===== src/rtl/avs_multichannel_ctrl_slave_if.sv =====
// Avalon-MM slave bus bundle for the multichannel control/status block.
interface avs_multichannel_ctrl_slave_if #(
    parameter int DATA_WIDTH    = 32,
    parameter int ADDRESS_WIDTH = 4
);
    logic [ADDRESS_WIDTH-1:0] address;
    logic                     read;
    logic                     write;
    logic [DATA_WIDTH-1:0]    writedata;
    logic [DATA_WIDTH-1:0]    readdata;
    logic                     waitrequest;

    modport slave  (input  address, read, write, writedata, output readdata, waitrequest);
    modport master (output address, read, write, writedata, input  readdata, waitrequest);
endinterface


===== src/rtl/avs_multichannel_ctrl_slave.sv =====
// Avalon-MM control/status slave driving NUM_CH accelerator channels:
// GO pulses, busy-locked config, W1C done/error status and a level IRQ.
module avs_multichannel_ctrl_slave_ch #(
    parameter int SIZE_WIDTH = 19,
    parameter int NUM_WIDTH  = 11
) (
    input  logic                  clk,
    input  logic                  rst,
    input  logic                  go,
    input  logic                  wr_size,
    input  logic                  wr_num,
    input  logic                  clr_done,
    input  logic                  clr_err,
    input  logic                  done,
    input  logic [SIZE_WIDTH-1:0] size_d,
    input  logic [NUM_WIDTH-1:0]  num_d,
    output logic                  start,
    output logic                  busy,
    output logic                  done_sticky,
    output logic                  err_sticky,
    output logic [SIZE_WIDTH-1:0] size,
    output logic [NUM_WIDTH-1:0]  num
);
    logic done_q;
    logic done_evt;
    logic err_evt;

    assign done_evt = done & ~done_q & busy;
    // A GO or a config write that arrives while busy is rejected and flagged.
    assign err_evt  = busy & (go | wr_size | wr_num);

    always_ff @(posedge clk or posedge rst) begin
        if (rst) begin
            done_q      <= 1'b0;
            start       <= 1'b0;
            busy        <= 1'b0;
            done_sticky <= 1'b0;
            err_sticky  <= 1'b0;
            size        <= '0;
            num         <= '0;
        end else begin
            done_q      <= done;
            start       <= go & ~busy;
            if (go && !busy)  busy <= 1'b1;
            else if (done_evt) busy <= 1'b0;
            // Set wins over a same-cycle W1C clear.
            done_sticky <= done_evt | (done_sticky & ~clr_done);
            err_sticky  <= err_evt  | (err_sticky  & ~clr_err);
            if (wr_size && !busy) size <= size_d;
            if (wr_num  && !busy) num  <= num_d;
        end
    end
endmodule

module avs_multichannel_ctrl_slave #(
    parameter int AVS_AVALONSLAVE_DATA_WIDTH    = 32,
    parameter int AVS_AVALONSLAVE_ADDRESS_WIDTH = 4,
    parameter int NUM_CH                        = 2,
    parameter int SIZE_WIDTH                    = 19,
    parameter int NUM_WIDTH                     = 11
) (
    input  logic                           CSI_CLOCK_CLK,
    input  logic                           CSI_CLOCK_RESET,
    avs_multichannel_ctrl_slave_if.slave   avs,
    output logic [NUM_CH-1:0]              START,
    input  logic [NUM_CH-1:0]              DONE,
    output logic [NUM_CH*SIZE_WIDTH-1:0]   SIZE,
    output logic [NUM_CH*NUM_WIDTH-1:0]    NUM,
    output logic [NUM_CH-1:0]              BUSY,
    output logic                           INS_IRQ_IRQ
);
    localparam int DW = AVS_AVALONSLAVE_DATA_WIDTH;
    localparam logic [0:0] IDLE   = 1'b0;
    localparam logic [0:0] RD_ACK = 1'b1;

    logic [0:0]                            state;
    logic [NUM_CH-1:0]                     irq_en;
    logic [NUM_CH-1:0]                     done_v, err_v;
    logic [NUM_CH-1:0]                     go_v, wr_size_v, wr_num_v, clr_done_v, clr_err_v;
    logic [NUM_CH-1:0][SIZE_WIDTH-1:0]     size_r;
    logic [NUM_CH-1:0][NUM_WIDTH-1:0]      num_r;
    logic [DW-1:0]                         rd_mux;
    logic                                  wr_en, irqen_wr;
    int                                    addr_i;
    logic                                  unused_wdata;

    // A write that collides with a read is dropped; the read is serviced.
    assign wr_en           = avs.write & ~avs.read;
    assign addr_i          = int'(avs.address);
    assign irqen_wr        = wr_en && addr_i == 2;
    assign avs.waitrequest = ~CSI_CLOCK_RESET & avs.read & (state == IDLE);
    assign unused_wdata    = ^avs.writedata;
    assign SIZE            = size_r;
    assign NUM             = num_r;

    always_comb begin
        go_v       = '0;
        wr_size_v  = '0;
        wr_num_v   = '0;
        clr_done_v = '0;
        clr_err_v  = '0;
        for (int c = 0; c < NUM_CH; c++) begin
            go_v[c]       = wr_en && addr_i == 0 && avs.writedata[c];
            clr_done_v[c] = wr_en && addr_i == 1 && avs.writedata[c];
            clr_err_v[c]  = wr_en && addr_i == 1 && avs.writedata[NUM_CH+c];
            wr_size_v[c]  = wr_en && addr_i == 4 + 2*c;
            wr_num_v[c]   = wr_en && addr_i == 5 + 2*c;
        end
    end

    always_comb begin
        rd_mux = '0;
        if (addr_i == 1) rd_mux[2*NUM_CH-1:0] = {err_v, done_v};
        if (addr_i == 2) rd_mux[NUM_CH-1:0]   = irq_en;
        if (addr_i == 3) rd_mux[NUM_CH-1:0]   = BUSY;
        for (int c = 0; c < NUM_CH; c++) begin
            if (addr_i == 4 + 2*c) rd_mux[SIZE_WIDTH-1:0] = size_r[c];
            if (addr_i == 5 + 2*c) rd_mux[NUM_WIDTH-1:0]  = num_r[c];
        end
    end

    for (genvar c = 0; c < NUM_CH; c++) begin : g_ch
        avs_multichannel_ctrl_slave_ch #(
            .SIZE_WIDTH(SIZE_WIDTH),
            .NUM_WIDTH (NUM_WIDTH)
        ) u_ch (
            .clk        (CSI_CLOCK_CLK),
            .rst        (CSI_CLOCK_RESET),
            .go         (go_v[c]),
            .wr_size    (wr_size_v[c]),
            .wr_num     (wr_num_v[c]),
            .clr_done   (clr_done_v[c]),
            .clr_err    (clr_err_v[c]),
            .done       (DONE[c]),
            .size_d     (avs.writedata[SIZE_WIDTH-1:0]),
            .num_d      (avs.writedata[NUM_WIDTH-1:0]),
            .start      (START[c]),
            .busy       (BUSY[c]),
            .done_sticky(done_v[c]),
            .err_sticky (err_v[c]),
            .size       (size_r[c]),
            .num        (num_r[c])
        );
    end

    always_ff @(posedge CSI_CLOCK_CLK or posedge CSI_CLOCK_RESET) begin
        if (CSI_CLOCK_RESET) begin
            state        <= IDLE;
            avs.readdata <= '0;
            irq_en       <= '0;
            INS_IRQ_IRQ  <= 1'b0;
        end else begin
            case (state)
                IDLE: if (avs.read) begin
                    avs.readdata <= rd_mux;
                    state        <= RD_ACK;
                end
                default: state <= IDLE;
            endcase
            if (irqen_wr) irq_en <= avs.writedata[NUM_CH-1:0];
            INS_IRQ_IRQ <= |(done_v & irq_en);
        end
    end
endmodule


===== src/flat_wrapper.sv =====
// flat-port wrapper written by rule: the top's interface ports become plain ports
module avs_multichannel_ctrl_slave_flat 
#(
    parameter int AVS_AVALONSLAVE_DATA_WIDTH    = 32,
    parameter int AVS_AVALONSLAVE_ADDRESS_WIDTH = 4,
    parameter int NUM_CH                        = 2,
    parameter int SIZE_WIDTH                    = 19,
    parameter int NUM_WIDTH                     = 11
)
  (CSI_CLOCK_CLK, CSI_CLOCK_RESET, START, DONE, SIZE, NUM, BUSY, INS_IRQ_IRQ, avs_address, avs_read, avs_write, avs_writedata, avs_readdata, avs_waitrequest);
  avs_multichannel_ctrl_slave_if #(.DATA_WIDTH(32), .ADDRESS_WIDTH(4)) avs_i ();
  input  logic CSI_CLOCK_CLK;
  input  logic CSI_CLOCK_RESET;
  output logic [NUM_CH-1:0] START;
  input  logic [NUM_CH-1:0] DONE;
  output logic [NUM_CH*SIZE_WIDTH-1:0] SIZE;
  output logic [NUM_CH*NUM_WIDTH-1:0] NUM;
  output logic [NUM_CH-1:0] BUSY;
  output logic INS_IRQ_IRQ;
  input wire logic [$bits(avs_i.address)-1:0] avs_address;
  input wire logic [$bits(avs_i.read)-1:0] avs_read;
  input wire logic [$bits(avs_i.write)-1:0] avs_write;
  input wire logic [$bits(avs_i.writedata)-1:0] avs_writedata;
  output wire logic [$bits(avs_i.readdata)-1:0] avs_readdata;
  output wire logic [$bits(avs_i.waitrequest)-1:0] avs_waitrequest;
  assign avs_i.address = avs_address;
  assign avs_i.read = avs_read;
  assign avs_i.write = avs_write;
  assign avs_i.writedata = avs_writedata;
  assign avs_readdata = avs_i.readdata;
  assign avs_waitrequest = avs_i.waitrequest;
  avs_multichannel_ctrl_slave #(.AVS_AVALONSLAVE_DATA_WIDTH(AVS_AVALONSLAVE_DATA_WIDTH), .AVS_AVALONSLAVE_ADDRESS_WIDTH(AVS_AVALONSLAVE_ADDRESS_WIDTH), .NUM_CH(NUM_CH), .SIZE_WIDTH(SIZE_WIDTH), .NUM_WIDTH(NUM_WIDTH)) u_core (.CSI_CLOCK_CLK(CSI_CLOCK_CLK), .CSI_CLOCK_RESET(CSI_CLOCK_RESET), .avs(avs_i), .START(START), .DONE(DONE), .SIZE(SIZE), .NUM(NUM), .BUSY(BUSY), .INS_IRQ_IRQ(INS_IRQ_IRQ));
endmodule

===== config.mk =====
export PLATFORM = asap7
export DESIGN_NAME = avs_multichannel_ctrl_slave_flat
export DESIGN_NICKNAME = d
export VERILOG_FILES = /design/src/rtl/avs_multichannel_ctrl_slave_if.sv /design/src/rtl/avs_multichannel_ctrl_slave.sv /design/src/flat_wrapper.sv
export SDC_FILE = /design/constraint.sdc
export NUM_CORES = 1
export LEC_CHECK = 0
export BUFFER_PORTS_ARGS = -buffer_cell BUFx2_ASAP7_75t_R
export CORE_ASPECT_RATIO = 1.25
export CORE_UTILIZATION = 35
export CORNER = TC
export DETAILED_ROUTE_END_ITERATION = 16
export SYNTH_ARGS = -nofsm -noshare
export SYNTH_HDL_FRONTEND = slang
export SYNTH_SLANG_ARGS = --single-unit

===== constraint.sdc =====
# times in ps, capacitances in fF
create_clock -name CSI_CLOCK_CLK -period 410 [get_ports CSI_CLOCK_CLK]
set_input_delay 20.5 -clock CSI_CLOCK_CLK [delete_from_list [all_inputs] [get_ports CSI_CLOCK_CLK]]
set_output_delay 20.5 -clock CSI_CLOCK_CLK [all_outputs]
set_load 0.5 [all_outputs]

===== asap7_excerpts/config.mk =====
# Some lines of asap7/config.mk
# The design's config.mk overrides what is set with ?=.
export DONT_USE_CELLS          = *x1p*_ASAP7* *xp*_ASAP7*
export DONT_USE_CELLS          += SDF* ICG*
export IO_PLACER_H             ?= M4
export IO_PLACER_V             ?= M5
export MIN_ROUTING_LAYER       ?= M2
export MIN_CLK_ROUTING_LAYER   ?= M4
export MAX_ROUTING_LAYER       ?= M7

===== asap7_excerpts/tech.lef =====
# Some lines of asap7/lef/asap7_tech_1x_201209.lef
LAYER M2
  TYPE ROUTING ;
  DIRECTION HORIZONTAL ;
  WIDTH 0.018 ;
  PITCH 0.045 0.036 ;
END M2
LAYER M3
  TYPE ROUTING ;
  DIRECTION VERTICAL ;
  PITCH 0.036 ;
  WIDTH 0.018 ;
END M3
LAYER M4
  TYPE ROUTING ;
  DIRECTION HORIZONTAL ;
  PITCH 0.048 ;
  WIDTH 0.024 ;
END M4
LAYER M5
  TYPE ROUTING ;
  DIRECTION VERTICAL ;
  PITCH 0.048 ;
  WIDTH 0.024 ;
END M5
LAYER M6
  TYPE ROUTING ;
  DIRECTION HORIZONTAL ;
  PITCH 0.064 ;
  WIDTH 0.032 ;
END M6
LAYER M7
  TYPE ROUTING ;
  DIRECTION VERTICAL ;
  PITCH 0.064 ;
  WIDTH 0.032 ;
  TYPE ROUTING ;
  DIRECTION VERTICAL ;
END M7
# Some lines of asap7/lef/asap7sc7p5t_28_R_1x_220121a.lef
SITE asap7sc7p5t
  CLASS CORE ;
  SIZE 0.054 BY 0.270 ;
END asap7sc7p5t

===== asap7_excerpts/setRC.tcl =====
# Some lines of asap7/setRC.tcl
# Resistance in kohm and capacitance in fF, per um of wire. Final timing uses extracted values instead.
set_layer_rc -layer M2 -resistance 4.62311E-02 -capacitance 1.84542E-01
set_layer_rc -layer M3 -resistance 3.63251E-02 -capacitance 1.53955E-01
set_layer_rc -layer M4 -resistance 2.03083E-02 -capacitance 1.89434E-01
set_layer_rc -layer M5 -resistance 1.93005E-02 -capacitance 1.71593E-01
set_layer_rc -layer M6 -resistance 1.18619E-02 -capacitance 1.76146E-01
set_layer_rc -layer M7 -resistance 1.25311E-02 -capacitance 1.47030E-01
set_wire_rc -signal -resistance 3.23151E-02 -capacitance 1.73323E-01
set_wire_rc -clock -resistance 5.13971E-02 -capacitance 1.44549E-01

===== asap7_excerpts/cells.lib =====
/* Parts of the Liberty data used for synthesis and timing (excerpt, values as in the source). It
   holds, for a selection of cell families, the type with the most total area after synthesis. Some
   cells of the worst setup path after layout are included. Delay tables are given for some arcs of
   that path, cut to the rows and columns near its slews and loads. All files have the units and
   conditions of the first. Other cells, attributes and tables are omitted. */
/* asap7/lib/NLDM/asap7sc7p5t_AO_RVT_TT_nldm_211120.lib.gz */
library (asap7sc7p5t_AO_RVT_TT_nldm_211120) {
  delay_model : table_lookup;
  capacitive_load_unit (1,ff);
  leakage_power_unit : "1pW";
  time_unit : "1ps";
  voltage_unit : "1V";
  nom_temperature : 25;
  nom_voltage : 0.7;
  operating_conditions (PVT_0P7V_25C) {
    process : 1;
    temperature : 25;
    voltage : 0.7;
  }
  cell (AO21x1_ASAP7_75t_R) {
    area : 0.08748;
    leakage_power () {
      value : 121.333;
    }
    pin (Y) {
      direction : output;
      function : "(A1 * A2) + (B)";
      max_capacitance : 46.08;
    }
    pin (A1) {
      direction : input;
      capacitance : 0.556025;
    }
    pin (A2) {
      direction : input;
      capacitance : 0.57002;
    }
    pin (B) {
      direction : input;
      capacitance : 0.570737;
    }
  }
}
/* asap7/lib/NLDM/asap7sc7p5t_INVBUF_RVT_TT_nldm_220122.lib.gz */
library (asap7sc7p5t_INVBUF_RVT_TT_nldm_211120) {
  cell (BUFx2_ASAP7_75t_R) {
    area : 0.0729;
    leakage_power () {
      value : 136.426;
    }
    pin (Y) {
      direction : output;
      function : "A";
      max_capacitance : 92.16;
    }
    pin (A) {
      direction : input;
      capacitance : 0.534279;
    }
  }
  cell (INVx1_ASAP7_75t_R) {
    area : 0.04374;
    leakage_power () {
      value : 51.1588;
    }
    pin (Y) {
      direction : output;
      function : "!A";
      max_capacitance : 46.08;
    }
    pin (A) {
      direction : input;
      capacitance : 0.619928;
    }
  }
}
/* asap7/lib/NLDM/asap7sc7p5t_OA_RVT_TT_nldm_211120.lib.gz */
library (asap7sc7p5t_OA_RVT_TT_nldm_211120) {
  lu_table_template (delay_template_7x7_x1) {
    variable_1 : input_net_transition;
    variable_2 : total_output_net_capacitance;
  }
  cell (OA21x2_ASAP7_75t_R) {
    area : 0.10206;
    leakage_power () {
      value : 177.822;
    }
    pin (Y) {
      direction : output;
      function : "(A1 * B) + (A2 * B)";
      max_capacitance : 92.16;
      timing () {
        related_pin : "A2";
        timing_sense : positive_unate;
        timing_type : combinational;
        cell_rise (delay_template_7x7_x1) {
          index_1 ("80, 160");
          index_2 ("1.44, 2.88");
          values ( \
            "37.5219, 41.3087", \
            "46.9983, 50.9958" \
          );
        }
      }
    }
    pin (A1) {
      direction : input;
      capacitance : 0.554684;
    }
    pin (A2) {
      direction : input;
      capacitance : 0.584891;
    }
    pin (B) {
      direction : input;
      capacitance : 0.572654;
    }
  }
}
/* asap7/lib/NLDM/asap7sc7p5t_SEQ_RVT_TT_nldm_220123.lib */
library (asap7sc7p5t_SEQ_RVT_TT_nldm_220123) {
  lu_table_template (delay_template_7x7) {
    variable_1 : input_net_transition;
    variable_2 : total_output_net_capacitance;
  }
  cell (DFFASRHQNx1_ASAP7_75t_R) {
    area : 0.37908;
    leakage_power () {
      value : 288.555;
    }
    pin (QN) {
      direction : output;
      function : "IQN";
      max_capacitance : 46.08;
      timing () {
        related_pin : "CLK";
        timing_sense : non_unate;
        timing_type : rising_edge;
        cell_fall (delay_template_7x7) {
          index_1 ("10, 20, 40");
          index_2 ("0.72, 1.44, 2.88, 5.76");
          values ( \
            "54.0278, 59.8579, 68.9454, 82.3745", \
            "57.3852, 63.2169, 72.3062, 85.7377", \
            "63.0432, 68.8819, 77.9739, 91.4094" \
          );
        }
      }
    }
    pin (CLK) {
      direction : input;
      capacitance : 0.462899;
    }
    pin (D) {
      direction : input;
      capacitance : 0.561679;
    }
    pin (RESETN) {
      direction : input;
      capacitance : 0.73979;
    }
    pin (SETN) {
      direction : input;
      capacitance : 1.07945;
    }
    ff (IQN,IQNN) {
      clear : "!SETN";
      clocked_on : "CLK";
      next_state : "!D";
      preset : "!RESETN";
    }
  }
}
/* asap7/lib/NLDM/asap7sc7p5t_SIMPLE_RVT_TT_nldm_211120.lib.gz */
library (asap7sc7p5t_SIMPLE_RVT_TT_nldm_211120) {
  lu_table_template (delay_template_7x7_x1) {
    variable_1 : input_net_transition;
    variable_2 : total_output_net_capacitance;
  }
  cell (AND3x1_ASAP7_75t_R) {
    area : 0.08748;
    pin (Y) {
      direction : output;
      function : "(A * B * C)";
      max_capacitance : 46.08;
      timing () {
        related_pin : "A";
        timing_sense : positive_unate;
        timing_type : combinational;
        cell_fall (delay_template_7x7_x1) {
          index_1 ("10, 20, 40");
          index_2 ("5.76, 11.52, 23.04, 46.08");
          values ( \
            "32.5894, 51.2921, 88.6078, 163.219", \
            "35.9318, 54.6413, 91.9571, 166.57", \
            "40.8428, 59.5461, 96.8448, 171.485" \
          );
        }
      }
    }
    pin (A) {
      direction : input;
      capacitance : 0.589755;
    }
    pin (B) {
      direction : input;
      capacitance : 0.553015;
    }
    pin (C) {
      direction : input;
      capacitance : 0.55229;
    }
  }
  cell (NAND2x1_ASAP7_75t_R) {
    area : 0.08748;
    pin (Y) {
      direction : output;
      function : "(!A) + (!B)";
      max_capacitance : 46.08;
      timing () {
        related_pin : "B";
        timing_sense : negative_unate;
        timing_type : combinational;
        cell_rise (delay_template_7x7_x1) {
          index_1 ("40, 80, 160");
          index_2 ("5.76, 11.52");
          values ( \
            "41.8162, 64.6018", \
            "55.8825, 79.3889", \
            "77.1194, 108.249" \
          );
        }
      }
    }
    pin (A) {
      direction : input;
      capacitance : 0.990183;
    }
    pin (B) {
      direction : input;
      capacitance : 0.990331;
    }
  }
}

* The excerpt's cells in the synthesized netlist
** Cells by type
- DFFASRHQNx1 :: count 93, total area 35.254 um2
- OA21x2 :: count 71, total area 7.246 um2
- AO21x1 :: count 65, total area 5.686 um2
- INVx1 :: count 92, total area 4.024 um2
- BUFx2 :: count 34, total area 2.479 um2
- NAND2x1 :: count 16, total area 1.400 um2
- AND3x1 :: count 9, total area 0.787 um2
- other types (31) :: count 92, total area 12.101 um2
- all cells :: count 472, total area 68.978 um2

* Worst setup path after layout, arc by arc
Loads are pin plus wire capacitance. Wire resistance can move a delay away from a plain table lookup.
** Launch
- Path kind :: register to register
- Launch clock arrival :: 64.4 ps
** Arcs
- DFFASRHQNx1 :: timing arc CLK to QN, edge in and out rise to fall, input wire delay 0.0 ps, input slew 27.9 ps, fanout 3, output load 1.78 fF, arc delay 67.5 ps
- AND3x1 :: timing arc A to Y, edge in and out fall to fall, input wire delay 0.0 ps, input slew 30.6 ps, fanout 14, output load 14.20 fF, arc delay 64.2 ps
- NAND2x1 :: timing arc B to Y, edge in and out fall to rise, input wire delay 2.6 ps, input slew 106.4 ps, fanout 11, output load 9.76 fF, arc delay 80.3 ps
- OA21x2 :: timing arc A2 to Y, edge in and out rise to rise, input wire delay 1.2 ps, input slew 114.6 ps, fanout 1, output load 0.78 fF, arc delay 39.8 ps
** At the end point
- Data arrival time :: 320.4 ps
- Data required time :: 459.2 ps
- Path slack :: 138.8 ps

==> flow_metrics.tcl <==
set metrics [dict create \
    holdCritStartpoint "avs_write" \
    critPathMaxFanout 14 \
    layout.nets 754 \
    die_h_um 17.7 \
    synth_cell_types 38 \
    cap_viol_max_count 0 \
    r2r_setup_slack_ps 139 \
    clock_latency_ps 66 \
    clk_pin_slew_ps 28 \
    initial_utilization 0.358 \
    antenna_left 0 \
    m4_length_um 162 \
    finalNonFillerCells 831 \
    cts_setup_buffers 0 \
    n_antenna_cell 0 \
    maxSlewHeadroom 0.483 \
    grt_setup_unrepaired "false" \
    layout_min_cycle_time_ps 271 \
    wl_mm 1.75 \
    cellLeakagePower_nw 54.1 \
    setup_viol 0 \
    drive_above_1_share 0.410 \
    arrival_ps 320 \
    worst_slew_pin_slew_ps 165 \
    place_inst 765 \
    route.m3.wl_um 883 \
    syn2layout_area_growth_pct 27.1 \
    ys_seq_area_frac 0.511 \
    synthDominantCellAreaShare 0.511 \
    regToRegStartpoint "u_core.g_ch[1].u_ch.busy" \
    route.detailed.drc 0 \
    path_class "reg -> reg" \
    grt_pass1_wl_mm 2.71 \
    route.vias.total 5407 \
    ys_seq_elements 93 \
    syn_avg_cell_area_sq_um 0.146 \
    worstSetupStartpointType "register" \
    synth_area_sq_um 69.0 \
    clock_skew_ps 4.71 \
    clock_path_buffers 2 \
    ir_drop_mv 2.43 \
    hold_violations 0 \
    cts_made_buffers 9 \
    max_freq_ghz 3.69 \
    synth_area_leaders "DFFASRHQNx1, OA21x2, AO21x1, INVx1, BUFx2" \
    drt-pass1-iter-count 4 \
    power.density_nw_per_um2 9670 \
    setup_tns_ps 0 \
    synthesis.instances 472 \
    rr_worst_depth 3 \
    clockRootBuffer "BUFx4" \
    wl_m2_um 629 \
    synth_top_area_cell "DFFASRHQNx1" \
    ys_warn_count 1 \
    ys.flop_type "DFFASRHQNx1" \
    final_max_slew_viol_count 0 \
    async_flop_share 1.00 \
    status "finished, final reports clean" \
    place.gp.congestion 0.540 \
    core_area_sq_um 193 \
    grt_max_degree 56 \
    clkSinkCount 93 \
    post-route-period-util 0.661 \
    endpoint_kind "register" \
    tritoncts "done" \
    post-route-util 0.455 \
    layout_common_cells "BUFx2, DFFASRHQNx1, TIEHIx1" \
    io_buffers 113 \
    final_common_cell "BUFx2" \
    dp_hpwl_mm 1.20 \
    grt_pass1_vias 5162 \
    critPathRequiredTime_ps 459 \
    holdPathEnd "u_core.g_ch[1].u_ch.err_sticky" \
    hp-class "in -> reg" \
    wl_per_cell_um 2.11 \
    routed_via_density 6.51 \
    track_usage 0.0829 \
    h-tree-depth 3 \
    drt_iter0_markers 108 \
    die_x_um 14.6 \
    rows 57 \
    grt-ovfl-total 0 \
    rr_endpoint "u_core.g_ch[1].u_ch.num[7]" \
    io_pins 140 \
    min_path_cells 3 \
    dieArea_sq_um 258 \
]
[registers in the layout, indices dropped and copies added (netlist names)]
register and count:
u_core.g_ch.u_ch.busy 2, u_core.g_ch.u_ch.err_sticky 2, u_core.state 1, u_core.g_ch.u_ch.size 38
u_core.g_ch.u_ch.num 22, u_core.g_ch.u_ch.start 2, u_core.avs.readdata 19, u_core.g_ch.u_ch.done_q 2
u_core.irq_en 2, u_core.INS_IRQ_IRQ 1, u_core.g_ch.u_ch.done_sticky 2
[kinds of logic (layout without fill, tap and decap cells)]
group / count (synthesis) / in the layout / synth area share
buffers and inverters: 138 / 279 / 0.113
other: 2 / 106 / 0.00127
AND/OR/NAND/NOR: 54 / 54 / 0.0763
flip-flops: 93 / 93 / 0.511
AO/OA/AOI/OAI: 185 / 185 / 0.298
[where the power goes]
part | internal (W) | leakage (nW) | switching, W
registers | 0.000323 | 16.2 | 0.0000291
logic | 0.000178 | 35.4 | 0.000144
clock network | 0.0000805 | 2.52 | 0.0000937
total | 0.000582 | 54.1 | 0.000266
[routing by layer]
metal  share of wire  up-vias  GRT usage
M1                 -     1940          -
M2              0.36     2999      0.176
M3              0.50      374      0.172
M4             0.092       94     0.0259
M5             0.044        0     0.0313
M6                 0        0          0
M7                 0        -          0
[repair_timing]
item	4_1_cts	5_1_grt
endpoints found under the hold margin	110	4
hold buffers	46	4
resized for setup	0	0
[how the worst max path moves through the flow]
| stage | from | endpoint | slack (ps) | depth (start not counted) |
|---|---|---|---|---|
| after floorplan | CSI_CLOCK_RESET | avs_waitrequest | 33 | 2 |
| after global placement | avs_address[1] | u_core.g_ch[0].u_ch.num[6] | 92 | 5 |
| after detailed placement | avs_address[1] | u_core.g_ch[0].u_ch.num[6] | 97 | 5 |
| after CTS | u_core.g_ch[1].u_ch.busy | u_core.g_ch[1].u_ch.num[9] | 139 | 3 |
| after global routing | u_core.g_ch[1].u_ch.busy | u_core.g_ch[1].u_ch.num[0] | 125 | 3 |
| final | u_core.g_ch[1].u_ch.busy | u_core.g_ch[1].u_ch.num[7] | 139 | 3 |
[cell usage after synthesis, types with 5 or more instances]
master       instances
DFFASRHQNx1         93
INVx1               92
OA21x2              71
AO21x1              65
BUFx2               34
NAND2x1             16
AO221x1             10
AND3x1               9
OA31x2               9
AO22x1               7
AO22x2               7
AND2x2               5
BUFx3                5
OR4x1                5
[metrics by stage]
step	cell area (sq um)	hold slack, ps	worst slack [ps]	total power, W
after global routing	87.7	1.30	125	0.000880
after CTS	87.4	0.895	139	0.000853
after global placement	82.1	27.4	92.2	0.000671
after floorplan	73.5	10.1	32.8	0.000574
final	87.7	7.23	139	0.000848
after detailed placement	82.1	27.6	96.6	0.000674
[cell type report]
class / count / area (sq um)
clock buffer: 13 / 1.68
clock inverter: 3 / 0.292
fill: 990 / 105
inverter: 94 / 4.21
multi-input combinational: 239 / 25.8
sequential: 93 / 35.3
tap: 114 / 3.32
tie: 106 / 4.64
timing repair buffer: 169 / 12.5
[worst max-delay path, stage by stage, from the launching register on]
cell,delay [ps]
DFFASRHQNx1,68
AND3x1,64
NAND2x1,80
OA21x2,40
Power figures use the tool's default switching activity.
